$ cat src/rtl/rr_grant_arbiter_if.sv
// rr_grant_arbiter_if: request/grant bundle between requesters, shared resource and the round-robin arbiter.
interface rr_grant_arbiter_if #(
    parameter int N    = 4,
    parameter int IDXW = $clog2(N)
);
    logic [N-1:0]    req;
    logic            done;
    logic [N-1:0]    grant;
    logic [IDXW-1:0] grant_idx;
    logic            grant_valid;
    logic            timeout;

    modport slave (
        input  req, done,
        output grant, grant_idx, grant_valid, timeout
    );

    modport master (
        output req, done,
        input  grant, grant_idx, grant_valid, timeout
    );
endinterface

$ cat src/rtl/rr_grant_arbiter.sv
// rr_grant_arbiter: round-robin arbiter holding a registered one-hot grant until done.
// Define ARB_TIMEOUT_EN to add a watchdog that releases a grant after TIMEOUT busy cycles.
module rr_grant_arbiter #(
    parameter int N       = 4,
    parameter int IDXW    = $clog2(N),
    parameter int TIMEOUT = 255
) (
    input logic clk,
    input logic rst_n,
    rr_grant_arbiter_if.slave bus
);
    typedef enum logic {IDLE, BUSY} state_t;

    state_t          state_q, state_d;
    logic [N-1:0]    grant_q, grant_d;
    logic [IDXW-1:0] idx_q, idx_d;
    logic [IDXW-1:0] ptr_q, ptr_d;
    logic [IDXW-1:0] sel;
    logic            expire;
    int              j;

`ifdef ARB_TIMEOUT_EN
    localparam int CW = $clog2(TIMEOUT + 1);
    logic [CW-1:0] cnt_q, cnt_d;
    logic          timeout_q, timeout_d;

    // Expiry is seen during the TIMEOUT-th busy cycle so release lands after exactly TIMEOUT cycles.
    assign expire = cnt_q >= CW'(TIMEOUT - 1);

    always_comb begin
        cnt_d     = (state_q == IDLE) ? '0 : cnt_q + 1'b1;
        timeout_d = (state_q == BUSY) && expire && !bus.done;
    end

    always_ff @(posedge clk or negedge rst_n) begin
        if (!rst_n) begin
            cnt_q     <= '0;
            timeout_q <= 1'b0;
        end else begin
            cnt_q     <= cnt_d;
            timeout_q <= timeout_d;
        end
    end

    assign bus.timeout = timeout_q;
`else
    assign expire      = 1'b0;
    assign bus.timeout = 1'b0;
`endif

    // Scan offsets from the far end so the closest set bit after ptr wins.
    always_comb begin
        sel = '0;
        j   = 0;
        for (int k = N - 1; k >= 0; k--) begin
            j = int'(ptr_q) + k;
            if (j >= N) j = j - N;
            if (bus.req[j]) sel = IDXW'(j);
        end
    end

    always_comb begin
        state_d = state_q;
        grant_d = grant_q;
        idx_d   = idx_q;
        ptr_d   = ptr_q;
        if (state_q == IDLE) begin
            if (|bus.req) begin
                grant_d      = '0;
                grant_d[sel] = 1'b1;
                idx_d        = sel;
                state_d      = BUSY;
            end
        end else if (bus.done || expire) begin
            grant_d = '0;
            idx_d   = '0;
            ptr_d   = (idx_q == IDXW'(N - 1)) ? '0 : idx_q + 1'b1;
            state_d = IDLE;
        end
    end

    always_ff @(posedge clk or negedge rst_n) begin
        if (!rst_n) begin
            state_q <= IDLE;
            grant_q <= '0;
            idx_q   <= '0;
            ptr_q   <= '0;
        end else begin
            state_q <= state_d;
            grant_q <= grant_d;
            idx_q   <= idx_d;
            ptr_q   <= ptr_d;
        end
    end

    assign bus.grant       = grant_q;
    assign bus.grant_idx   = idx_q;
    assign bus.grant_valid = |grant_q;
endmodule

$ cat src/flat_wrapper.sv
// flat-port wrapper written by rule: the top's interface ports become plain ports
module rr_grant_arbiter_flat 
#(
    parameter int N       = 4,
    parameter int IDXW    = $clog2(N),
    parameter int TIMEOUT = 255
)
  (clk, rst_n, bus_req, bus_done, bus_grant, bus_grant_idx, bus_grant_valid, bus_timeout);
  rr_grant_arbiter_if #(.N(N), .IDXW(IDXW)) bus_i ();
  input logic clk;
  input logic rst_n;
  input wire logic [$bits(bus_i.req)-1:0] bus_req;
  input wire logic [$bits(bus_i.done)-1:0] bus_done;
  output wire logic [$bits(bus_i.grant)-1:0] bus_grant;
  output wire logic [$bits(bus_i.grant_idx)-1:0] bus_grant_idx;
  output wire logic [$bits(bus_i.grant_valid)-1:0] bus_grant_valid;
  output wire logic [$bits(bus_i.timeout)-1:0] bus_timeout;
  assign bus_i.req = bus_req;
  assign bus_i.done = bus_done;
  assign bus_grant = bus_i.grant;
  assign bus_grant_idx = bus_i.grant_idx;
  assign bus_grant_valid = bus_i.grant_valid;
  assign bus_timeout = bus_i.timeout;
  rr_grant_arbiter #(.N(N), .IDXW(IDXW), .TIMEOUT(TIMEOUT)) u_core (.clk(clk), .rst_n(rst_n), .bus(bus_i));
endmodule
$ cat config.mk
export PLATFORM = asap7
export DESIGN_NAME = rr_grant_arbiter_flat
export DESIGN_NICKNAME = d
export VERILOG_FILES = /design/src/rtl/rr_grant_arbiter_if.sv /design/src/rtl/rr_grant_arbiter.sv /design/src/flat_wrapper.sv
export SDC_FILE = /design/constraint.sdc
export NUM_CORES = 1
export LEC_CHECK = 0
export ABC_AREA = 0
export BUFFER_PORTS_ARGS = -buffer_cell BUFx4_ASAP7_75t_R
export CAP_MARGIN = 5
export CORE_MARGIN = 1
export CORE_UTILIZATION = 38
export CORNER = BC
export CTS_CLUSTER_SIZE = 20
export DETAILED_ROUTE_END_ITERATION = 10
export GPL_TIMING_DRIVEN = 1
export SYNTH_ARGS = -nofsm -noshare
export SYNTH_HDL_FRONTEND = slang
export SYNTH_SLANG_ARGS = --single-unit
$ cat constraint.sdc
# times in ps, capacitances in fF
create_clock -name clk -period 280 [get_ports clk]
set_input_delay 28 -clock clk [delete_from_list [all_inputs] [get_ports clk]]
set_output_delay 28 -clock clk [all_outputs]
set_load 1 [all_outputs]
# Word-level counts from Yosys, hierarchy flattened
# Index checks and enable logic that the tools add are counted.
# totals
register_bits	9
word_cells	62
output_inout_bits	8
# op_classes
magnitude_cmp	10
muxes	32
reduce_logical	6
n_addsub	8
eq_ne	2
# op_table
cell	count
less-than comparator 32 x 4 -> 1 bit, second input constant	4
two-way mux 32 bit	4
greater-or-equal comparator 32 x 4 -> 1 bit, second input constant	3
subtractor 32 x 4 -> 32 bit, second input constant	3
two-way mux 2 bit	8
two-way mux 1 bit	12
two-way mux 4 bit	3
binary-select mux 1 bit (select 2 bit)	4
OR reduction 4 bit	2
adder 2 x 2 -> 3 bit, second input constant	2
AND reduction 2 bit	2
subtractor 2 x 3 -> 4 bit, second input constant	1
adder 2 x 1 -> 3 bit, second input constant	1
greater-or-equal comparator 2 x 3 -> 1 bit, second input constant	1
less-than comparator 2 x 3 -> 1 bit, second input constant	1
adder 2 x 1 -> 2 bit, second input constant	1
demux 1 bit (select 2 bit)	1
equality test 2 bit, second input constant	1
greater-or-equal comparator 2 x 1 -> 1 bit, second input constant	1
inequality test 2 bit, second input constant	1
nonzero test 2 bit	1
logical AND 1 bit	1

# Longest topological paths before layout
# Gate-level depths: netlist (run 1).
# logic_depth
word_depth	16
depth_mapped	4

# Worst setup path after synthesis (run 1)
# Ideal clock, no wire load.
# synth_timing
kind	register -> register
startpoint	reg u_core.state_q
endpoint	reg u_core.grant_q[0] (netlist: u_core.bus.grant[0])
synth_period_minus_slack_ps	141.9
setup_slack_ps	138.1
required_ps	265.3
stages_incl_launch_ff	5
arrival_ps	127.1
cell_sequence	DFFASRHQNx1 INVx1 NAND2x1 AND3x1 AO31x2
# synth_via
elab_chain_cells	2
# synth_rtl
element	line_no	rtl
from (decl)	rr_grant_arbiter.sv:14	state_t state_q, state_d;
from (signal assigned)	rr_grant_arbiter.sv:89	state_q <= state_d;
inequality test 2 bit (no line) / nonzero test 2 bit (equally long branches)	--	
AND reduction 2 bit (no line)	--	
to (signal assigned)	rr_grant_arbiter.sv:90	grant_q <= grant_d;
to (decl)	rr_grant_arbiter.sv:15	logic [N-1:0] grant_q, grant_d;
# Parallel ways exist; a longest one is shown, timed or not.
# A chain may end at the register's enable or synchronous reset.

# Worst setup path after layout (run 1)
# layout_timing
startpoint	reg u_core.state_q
endpoint	reg u_core.grant_q[1] (netlist: u_core.bus.grant[1])
# Same word-level chain as after synthesis.

==> summary.txt, run 1 <==
number of global-route vias before repair - 568
number of remaining DRC errors - 0
dpl cell area - 10.34 um^2
share of cells above drive strength 1 - 38.75%
final setup vio count - 0
setup TNS - 0 ps
GRT Util Overall - 4.572%
Starting Density - 40.29%
IO Pins - 15
core area - 19.36 um^2
CTS clock-pin slew for the worst setup and hold paths - 14 ps
Most used DFF post-synth - DFFASRHQNx1
Worst Tran Pin Value - 52.00 ps
Seq/Total Area, Yosys - 43.74%
antenna cells - 0
reported net switching power - 0.00006093 W
top cell type's share of synthesized area - 43.74%
CTS sink count - 9
Slew headroom - 83.75%
Vias/cell - 5.214
delay of the slowest cell on the worst path - 50 ps
post-layout min period - 153.7 ps
P_leak - 4.963 nW
fillers - 97
Hold Fails Final Rpt - 0
first-pass GRT wire length - 238 um
top cells by count, synth - 11 x INVx1, 9 x DFFASRHQNx1, 5 x NAND2x1
clock network power share - 20.0%
GPL Wtd Cong - 0.4580
final wirelength - 141 um
Crit Path Category - reg -> reg
die area - 42.64 um^2
post-cts sizing count - 0
CP Capture Type - flop
Synth Cell Area - 7.800 um^2
worst min path class - in -> async
FFs w/ async S/R, synth - 100.0%
multi-input logic area - 3.747 um^2
Yosys warnings - 1
Clk Latency, worst-skew pair - 29 ps
post-layout instance area - 10.70 um^2
M3 WL post-DR - 72 um
IO Port Bufs - 13
fin nets - 88
die span in x - 6.530 um
Mapped Cells - 55
post-DR wirelength/cell - 1.259 um
cts bufs inserted - 3
MaxCap Viol Count - 0
Slew Limit Fails - 0
skew final - 2.182 ps
CTS Buffer Depth - 2
unrepaired setup endpoints after global routing - false
Avg Synthesized Cell Area - 0.1418 um^2
Std-Cell Rows - 16
dominant cells by area after synthesis - DFFASRHQNx1 44%, INVx1 6.2%, AO31x2 6.0%
Pwr Density - 16,950 mW/mm^2
power share of the combinational group - 44.7%
register area - 3.412 um^2
CP cell instances - INVx1 > NAND2x1 > AND3x1 > AO31x2
DRT Pass-1 Iters - 2
crit path launch type - flop
wl on M2 - 48 um
H-tree depth - 1
worst reg-to-reg setup slack - 126 ps
synth-to-layout area growth - 37.20%
post-CTS setup buffer count - 0
sw frac - 33.59%
dpl cells - 107
Iteration-0 DRC Markers - 17
Netlist cell types - 21
Slowest cell on crit path - DFFASRHQNx1
FF+latch count, synth - 9
area leader, netlist - DFFASRHQNx1
most frequent cell after synthesis - INVx1
routed wl M4 - 14 um
Routed Antenna Nets - 0
fin crit share - 54.90%
root buffer cell - BUFx2
Achievable Freq - 6506 MHz
required time of the critical path - 295 ps
outcome - finished clean
P_int - 0.0001204 W
CTS tree - built
maximum VDD drop - 0.005234 V
Non-Filler Instances - 112
worst-path fanout max - 10
DR vias - 584
largest net degree at the start of global routing - 11
die height - 6.530 um
grt ovf - 0
Sequential Power Share - 35.3%
CP arrival - 168 ps
hpwl dp - 114.7 um
-- per-layer routing --
metal	vias up	track usage [%]	part of all wire (%)
M1	229	-	-
M2	302	9.042	34
M3	41	8.967	51
M4	12	2.200	9.9
M5	0	2.254	4.3
M6	0	0	0
M7	-	0	0
-- what timing repair did --
| action | CTS | global route |
|---|---|---|
| setup endpoints to repair | 0 | 0 |
| hold buffers | 1 | 0 |
| hold endpoints to repair | 9 | 0 |
-- per-stage QoR --
stage | hold slack, ps | power [W] | setup slack (ps) | utilization [%]
after CTS | 7.848 | 0.0001827 | 126.9 | 55.27
after floorplan | 11.10 | 0.0001186 | 138.1 | -
after detailed placement | 35.43 | 0.0001462 | 122.1 | 53.39
after global routing | 7.274 | 0.0001885 | 121.2 | 55.27
final | 7.682 | 0.0001814 | 126.3 | 55.27
after global placement | 34.45 | 0.0001465 | 122.8 | 53.39
-- layout make-up --
class	count	share of cell area, %
tie cells	10	4.087
flip-flops and latches	9	31.88
clock buffers	4	2.725
multi-input cells	32	35.01
inverters	11	4.496
well taps	32	8.719
repair buffers	14	13.08
-- registers in the layout, summed over array words and instances (netlist names) --
name and flops:
u_core.state_q 1, u_core.bus.grant 4, u_core.ptr_q 2, u_core.bus.grant_idx 2
-- cells in the final DEF, fill, tap and decap left out --
cell type,netlist,routed
OR2x4,1,1
OAI21x1,1,1
DFFASRHQNx1,9,9
AO32x1,2,2
AND4x1,1,1
NAND2x1,5,5
AO21x1,4,4
BUFx4,0,13
OA211x2,3,3
AOI221x1,1,1
OA21x2,3,3
OAI22x1,1,1
AND2x4,1,1
INVx1,11,11
AO31x2,2,2
AND3x1,4,4
OA22x2,1,1
XOR2x2,1,1
BUFx2,1,5
TIEHIx1,1,9
TIELOx1,1,1
OR4x2,1,1
-- power by group through the flow --
stage                     Sequential (W)   Clock, W  Combinational (W)
final                          0.0000640  0.0000363          0.0000810
after global routing           0.0000649  0.0000391          0.0000845
after CTS                      0.0000641  0.0000370          0.0000816
after detailed placement       0.0000651          0          0.0000811
after global placement         0.0000653          0          0.0000813
after floorplan                0.0000636          0          0.0000549
-- worst max-delay path: cells and delay by family, from the launching register on --
family                 cells  cell delay (ps)
AO/OA/AOI/OAI              1               18
flip-flops                 1               50
AND/OR/NAND/NOR            2               55
buffers and inverters      1               15
-- cells by family (layout without fill, tap and decap cells) --
family                    count (synthesis)  in the layout  share of synthesized area (%)
DFF                                       9              9                          43.74
and+or+nand+nor                          13             13                          16.26
xor gates and xnor gates                  1              1                          2.056
buffers and inverters                    12             29                          7.103
AOI/OAI and AO/OA                        18             18                          29.72
other                                     2             10                          1.121
-- final timing paths --
check / start / depth (start not counted) / end
max: u_core.state_q$_DFF_PN0_ / 4 / u_core.bus.grant[1]$_DFFE_PN0P_
min: rst_n / 2 / u_core.bus.grant[0]$_DFFE_PN0P_
max reg2reg: u_core.state_q$_DFF_PN0_ / 4 / u_core.bus.grant[1]$_DFFE_PN0P_
min reg2reg: u_core.bus.grant[2]$_DFFE_PN0P_ / 2 / u_core.bus.grant[2]$_DFFE_PN0P_
max in group asynchronous: rst_n / 2 / u_core.ptr_q[0]$_DFFE_PN0P_
min in group clk: bus_req[3] / 3 / u_core.bus.grant[0]$_DFFE_PN0P_
Power figures use the tool's default switching activity.
==> inputs of run 2 (changes only) <==
==> constraint.sdc (replaced) <==
# times in ps, capacitances in fF
create_clock -name clk -period 150 [get_ports clk]
set_input_delay 15 -clock clk [delete_from_list [all_inputs] [get_ports clk]]
set_output_delay 15 -clock clk [all_outputs]
set_load 1 [all_outputs]
==> run 2 against run 1 <==
Non-clock buffer count grew 2. Sequential share of layout area shrank 0.47 points. Flip-flop and latch count is the same. Clock skew shrank 0.88 ps. First-iteration DRC count shrank 71%. Power grew 88%. Utilization grew 0.83 points. Maximum frequency grew 5.3%.
==> summary.txt, run 2 (synthesis gave the netlist of run 1 again) <==
outcome - finished clean
Non-Filler Instances - 114
fin crit share - 97.28%
die span in x - 6.530 um
CTS sink count - 9
Clk Latency, worst-skew pair - 29 ps
final setup vio count - 0
worst min path class - in -> async
DR vias - 588
share of cells above drive strength 1 - 40.24%
CTS clock-pin slew for the worst setup and hold paths - 14 ps
Crit Path Category - reg -> reg
core area - 19.36 um^2
fillers - 119
unrepaired setup endpoints after global routing - false
hold slack - 11.43 ps
Iteration-0 DRC Markers - 5
P_int - 0.0002263 W
cts bufs inserted - 3
hpwl dp - 119.7 um
GPL Wtd Cong - 0.4802
clock network power share - 20.1%
post-CTS setup buffer count - 0
skew final - 1.300 ps
MaxCap Viol Count - 0
DP Worst Slack - 2.938 ps
largest net degree at the start of global routing - 11
power share of the combinational group - 45.1%
setup TNS - 0 ps
Worst Tran Pin Value - 52.20 ps
post-DR wirelength/cell - 1.316 um
die height - 6.530 um
H-tree depth - 1
worst-path fanout max - 5
commonest non-fill, non-tap cells in the layout - 13 x BUFx4, 11 x INVx1, 9 x DFFASRHQNx1, 9 x TIEHIx1, 6 x BUFx2
Slew headroom - 83.69%
root buffer cell - BUFx2
synth-to-layout area growth - 39.26%
crit path launch type - flop
sw frac - 33.53%
IO Pins - 15
IO Port Bufs - 13
post-layout min period - 145.9 ps
Pwr Density - 31,340 mW/mm^2
Starting Density - 40.29%
worst setup margin - 4.076 ps
reported net switching power - 0.0001141 W
Sequential Power Share - 34.8%
antenna cells - 0
grt ovf - 0
number of global-route vias before repair - 577
Largest register FFs - 4
CP Capture Type - flop
dpl cells - 108
Std-Cell Rows - 16
Slew Limit Fails - 0
maximum VDD drop - 0.008660 V
fin nets - 90
CTS Buffer Depth - 2
most common cell after layout, fill and taps aside - BUFx4
Achievable Freq - 6853 MHz
final wirelength - 150 um
dpl cell area - 10.42 um^2
first-pass GRT wire length - 245 um
DRT Pass-1 Iters - 3
Vias/cell - 5.158
number of remaining DRC errors - 0
Hold Fails Final Rpt - 0
post-layout instance area - 10.86 um^2
required time of the critical path - 166 ps
Routed Antenna Nets - 0
CP arrival - 162 ps
CTS tree - built
GRT Util Overall - 4.678%
P_leak - 5.070 nW
die area - 42.64 um^2
-- run 2: metrics by stage --
step	total power (W)	utilization, %
final	0.0003404	56.10
after global routing	0.0003536	56.10
after CTS	0.0003425	56.10
after detailed placement	0.0002741	53.84
after global placement	0.0002740	53.84
after floorplan	0.0002213	-
-- run 2: critical path, stage by stage (launching register included) --
cell and delay (ps):
DFFASRHQNx1 55, AO21x1 22, NAND2x1 11, OA211x2 24
OR2x4 20
-- run 2: power by group through the flow --
stage          registers (W)  clock network [W]  logic (W)
2_1_floorplan       0.000119                  0   0.000103
3_3_place_gp        0.000121                  0   0.000153
3_5_place_dp        0.000121                  0   0.000154
4_1_cts             0.000119          0.0000687   0.000155
5_1_grt             0.000120          0.0000727   0.000161
6_report            0.000119          0.0000685   0.000153
-- run 2: routing by layer --
layer  up-vias  wire, um  part of all wire [%]  GRT usage (%)
M1         233         -                     -              -
M7           -         0                     0              0
M3          30        74                    49          9.422
M4          10        11                   7.3          2.000
M5           0         5                   3.3          2.152
M2         315        58                    39          9.321
M6           0         0                     0              0
-- run 2: path summary, 6_finish.rpt --
check	end	slack (ps)	from	cells past startpoint
max in group asynchronous	u_core.ptr_q[0]$_DFFE_PN0P_	128	rst_n	3
worst max register to register	u_core.bus.grant_idx[1]$_DFFE_PN0P_	4	u_core.ptr_q[0]$_DFFE_PN0P_	4
worst min register to register	u_core.bus.grant[2]$_DFFE_PN0P_	52	u_core.bus.grant[2]$_DFFE_PN0P_	2
worst min-delay path	u_core.bus.grant[0]$_DFFE_PN0P_	11	rst_n	3
min in group clk	u_core.bus.grant[0]$_DFFE_PN0P_	14	bus_req[3]	3
worst max-delay path	u_core.bus.grant_idx[1]$_DFFE_PN0P_	4	u_core.ptr_q[0]$_DFFE_PN0P_	4
-- run 2: final cells by class --
| class | instances | area [um^2] | share of cell area (%) |
|---|---|---|---|
| multi-input combinational | 32 | 3.747 | 34.50 |
| sequential | 9 | 3.412 | 31.41 |
| timing repair buffer | 16 | 1.560 | 14.36 |
| tap | 32 | 0.9331 | 8.591 |
| inverter | 11 | 0.4811 | 4.430 |
| tie | 10 | 0.4374 | 4.027 |
| clock buffer | 4 | 0.2916 | 2.685 |
-- run 2: timing repair --
| item | in CTS | in global routing |
|---|---|---|
| hold buffers | 2 | 0 |
| endpoints found under the hold margin | 9 | 0 |
| resized for setup | 0 | 0 |
==> inputs of run 3 (changes only) <==
--- a/config.mk
+++ b/config.mk
@@ -5,7 +5,7 @@
 export SDC_FILE = /design/constraint.sdc
 export NUM_CORES = 1
 export LEC_CHECK = 0
-export ABC_AREA = 0
+export ABC_AREA = 1
 export BUFFER_PORTS_ARGS = -buffer_cell BUFx4_ASAP7_75t_R
 export CAP_MARGIN = 5
 export CORE_MARGIN = 1
==> run 3 against run 2 <==
The flow now finishes with violations (negative setup slack). First-iteration DRC count rose to 3.6 times the previous value. Via count rose by 35%. Die area increased by 27%. Non-clock buffer count increased by 11. Worst hold slack lost 2.5 ps. Clock power down 0.6%. Maximum frequency decreased by 24%. Critical path depth up 5. Routed wire length grew 15%. Utilization fell by 0.51 points. Cell area increased by 39%. Combinational power rose to 5.0 times the previous value. Critical path type unchanged.
==> summary.txt, run 3 <==
wl on M2 - 68 um
post-DR wirelength/cell - 1.036 um
power share of the combinational group - 76.9%
final setup vio count - 6
worst min path class - in -> reg
RR Startpoint - u_core.ptr_q[0]$_DFFE_PN0P_
M3 WL post-DR - 79 um
Slew Limit Fails - 0
largest family of logic cells by synthesized area - simple AND/OR/NAND/NOR gates
Sequential Power Share - 16.3%
most frequent cell after synthesis - INVx1
CTS Buffer Depth - 2
area share of fa/ha/maj cells after synthesis - 0%
Slew headroom - 88.44%
Crit Path Category - reg -> reg
hold slack - 8.913 ps
maximum VDD drop - 0.01979 V
root buffer cell - BUFx2
worst-path fanout max - 9
worst reg-to-reg setup slack - -41 ps
fin crit share - 127.5%
CTS sink count - 9
share of cells above drive strength 1 - 36.43%
Simple-Gate Fraction of Synth Area - 33.16%
failing checks - negative setup slack
DR vias - 794
Compound-Gate Fraction of Synth Area - 19.92%
Pwr Density - 65,580 mW/mm^2
Starting Density - 40.17%
P_leak - 8.184 nW
GRT Util Overall - 4.735%
FF+latch count, synth - 9
first-pass GRT wire length - 322 um
core area - 27.15 um^2
required time of the critical path - 166 ps
CP cell instances - BUFx6f > XNOR2x1 > OAI21x1 > BUFx3 > NAND3x1 > NOR2x1 > OAI21x1 > NAND2x2 > OAI21x1
IO Pins - 15
critical path's top delay family - flip-flops
CP arrival - 207 ps
IO Port Bufs - 13
fin nets - 137
Achievable Freq - 5228 MHz
Yosys warnings - 1
Hold Fails Final Rpt - 0
number of global-route vias before repair - 797
fillers - 166
FFs w/ async S/R, synth - 100.0%
commonest non-fill, non-tap cells in the layout - 15 x INVx1, 13 x NAND2x1, 13 x BUFx4
hpwl dp - 148.8 um
Routed Antenna Nets - 0
Worst Tran Pin Value - 36.98 ps
skew final - 1.372 ps
hold endpoint - u_core.state_q$_DFF_PN0_
final wirelength - 173 um
Final Util - 55.59%
Avg Synthesized Cell Area - 0.1185 um^2
die height - 7.357 um
routed wl M4 - 18 um
Most used DFF post-synth - DFFASRHQNx1
area leader, netlist - DFFASRHQNx1
grt ovf - 0
hold path startpoint - bus_done
sw frac - 46.88%
H-tree depth - 1
top cells by count, synth - 16 x INVx1, 13 x NAND2x1, 11 x NOR2x1
Mapped Cells - 92
GPL Wtd Cong - 0.4800
antenna cells - 0
number of remaining DRC errors - 0
largest net degree at the start of global routing - 10
dominant cells by area after synthesis - DFFASRHQNx1 31%, OAI21x1 11%, NAND2x1 10%
Netlist cell types - 24
capturing point of the worst reg2reg path - u_core.bus.grant[1]$_DFFE_PN0P_
DRT Pass-1 Iters - 2
Clk Latency, worst-skew pair - 29 ps
Seq/Total Area, Yosys - 31.28%
Slowest cell on crit path - DFFASRHQNx1
DP Worst Slack - -43.20 ps
crit path launch type - flop
CP Capture Type - flop
die area - 54.13 um^2
synth-to-layout area growth - 38.37%
delay of the slowest cell on the worst path - 45 ps
Vias/cell - 4.754
reported net switching power - 0.0004639 W
Synth Cell Area - 10.91 um^2
xor/xnor share of the synthesized area - 4.679%
CP Buf/Inv Count - 2
clock network power share - 6.9%
cts bufs inserted - 3
MaxCap Viol Count - 0
CTS clock-pin slew for the worst setup and hold paths - 13 ps
worst reg2reg path depth - 9
Iteration-0 DRC Markers - 18
register area - 3.412 um^2
Crit path top cell by count - OAI21x1
die span in x - 7.357 um
unrepaired setup endpoints after global routing - true
most common cell after layout, fill and taps aside - INVx1
worst setup margin - -41.29 ps
Largest register FFs - 4
multi-input logic area - 6.299 um^2
post-layout min period - 191.3 ps
Std-Cell Rows - 19
P_int - 0.0005256 W
CTS tree - built
Hold Crit Depth - 3
top cell type's share of synthesized area - 31.28%
outcome - finished with violations
## run 3: worst max-delay path by stage
| stage | end | slack [ps] | from | cells past startpoint |
|---|---|---|---|---|
| 6_report | u_core.bus.grant[1]$_DFFE_PN0P_ | -41 | u_core.ptr_q[0]$_DFFE_PN0P_ | 9 |
| 3_5_place_dp | u_core.bus.grant[2]$_DFFE_PN0P_ | -43 | u_core.ptr_q[0]$_DFFE_PN0P_ | 10 |
| 2_1_floorplan | u_core.bus.grant[2]$_DFFE_PN0P_ | -37 | u_core.ptr_q[1]$_DFFE_PN0P_ | 9 |
| 3_3_place_gp | u_core.bus.grant[2]$_DFFE_PN0P_ | -42 | u_core.ptr_q[0]$_DFFE_PN0P_ | 10 |
| 4_1_cts | u_core.bus.grant[2]$_DFFE_PN0P_ | -42 | u_core.ptr_q[0]$_DFFE_PN0P_ | 10 |
| 5_1_grt | u_core.bus.grant[2]$_DFFE_PN0P_ | -48 | u_core.ptr_q[0]$_DFFE_PN0P_ | 9 |
## run 3: final cells by class
cell class / instances / area share, %
multi-input combinational: 60 / 41.74
sequential: 9 / 22.61
timing repair buffer: 27 / 17.49
tap: 38 / 7.343
inverter: 19 / 5.990
tie: 10 / 2.899
clock buffer: 4 / 1.932
## run 3: cell families (layout without fill, tap and decap cells)
| family | count (synthesis) | count (layout) |
|---|---|---|
| AOI/OAI and AO/OA | 20 | 20 |
| xor gates and xnor gates | 3 | 3 |
| and+or+nand+nor | 37 | 37 |
| buffers and inverters | 21 | 50 |
| other | 2 | 10 |
| DFF | 9 | 9 |
## run 3: power by group through the flow
stage               sequential, W  combinational, W  clock (W)
global route             0.000164          0.000798  0.0000716
finish                   0.000161          0.000761  0.0000681
floorplan                0.000175          0.000551          0
detailed placement       0.000162          0.000748          0
CTS                      0.000161          0.000757  0.0000687
global placement         0.000162          0.000746          0
## run 3: timing repair
action / CTS / global route
endpoints found under the hold margin: 9 / 0
setup buffers: 0 / 1
hold buffers: 2 / 0
gates resized for setup: 2 / 0
setup endpoints to repair: 6 / 6
## run 3: stage by stage
step	instances	area [um^2]	TNS (ps)	total power, W
6_report	167	15.09	-235.6	0.0009896
5_1_grt	167	15.09	-275.4	0.001033
3_5_place_dp	160	14.51	-234.6	0.0009101
2_1_floorplan	100	11.27	-202.7	0.0007261
3_3_place_gp	160	14.51	-230.1	0.0009082
4_1_cts	166	15.00	-222.8	0.0009871
## run 3: routing by layer
metal / share of wire, % / vias to the layer above / GRT usage (%)
M6: 0 / 0 / 0
M4: 10 / 9 / 2.818
M5: 4.0 / 0 / 1.235
M7: 0 / - / 0
M3: 46 / 30 / 8.634
M2: 39 / 416 / 10.65
M1: - / 339 / -
## run 3: tightest hold or removal path, cell delays in order
cell	delay [ps]
BUFx4	14
INVx1	6
AO21x1	14
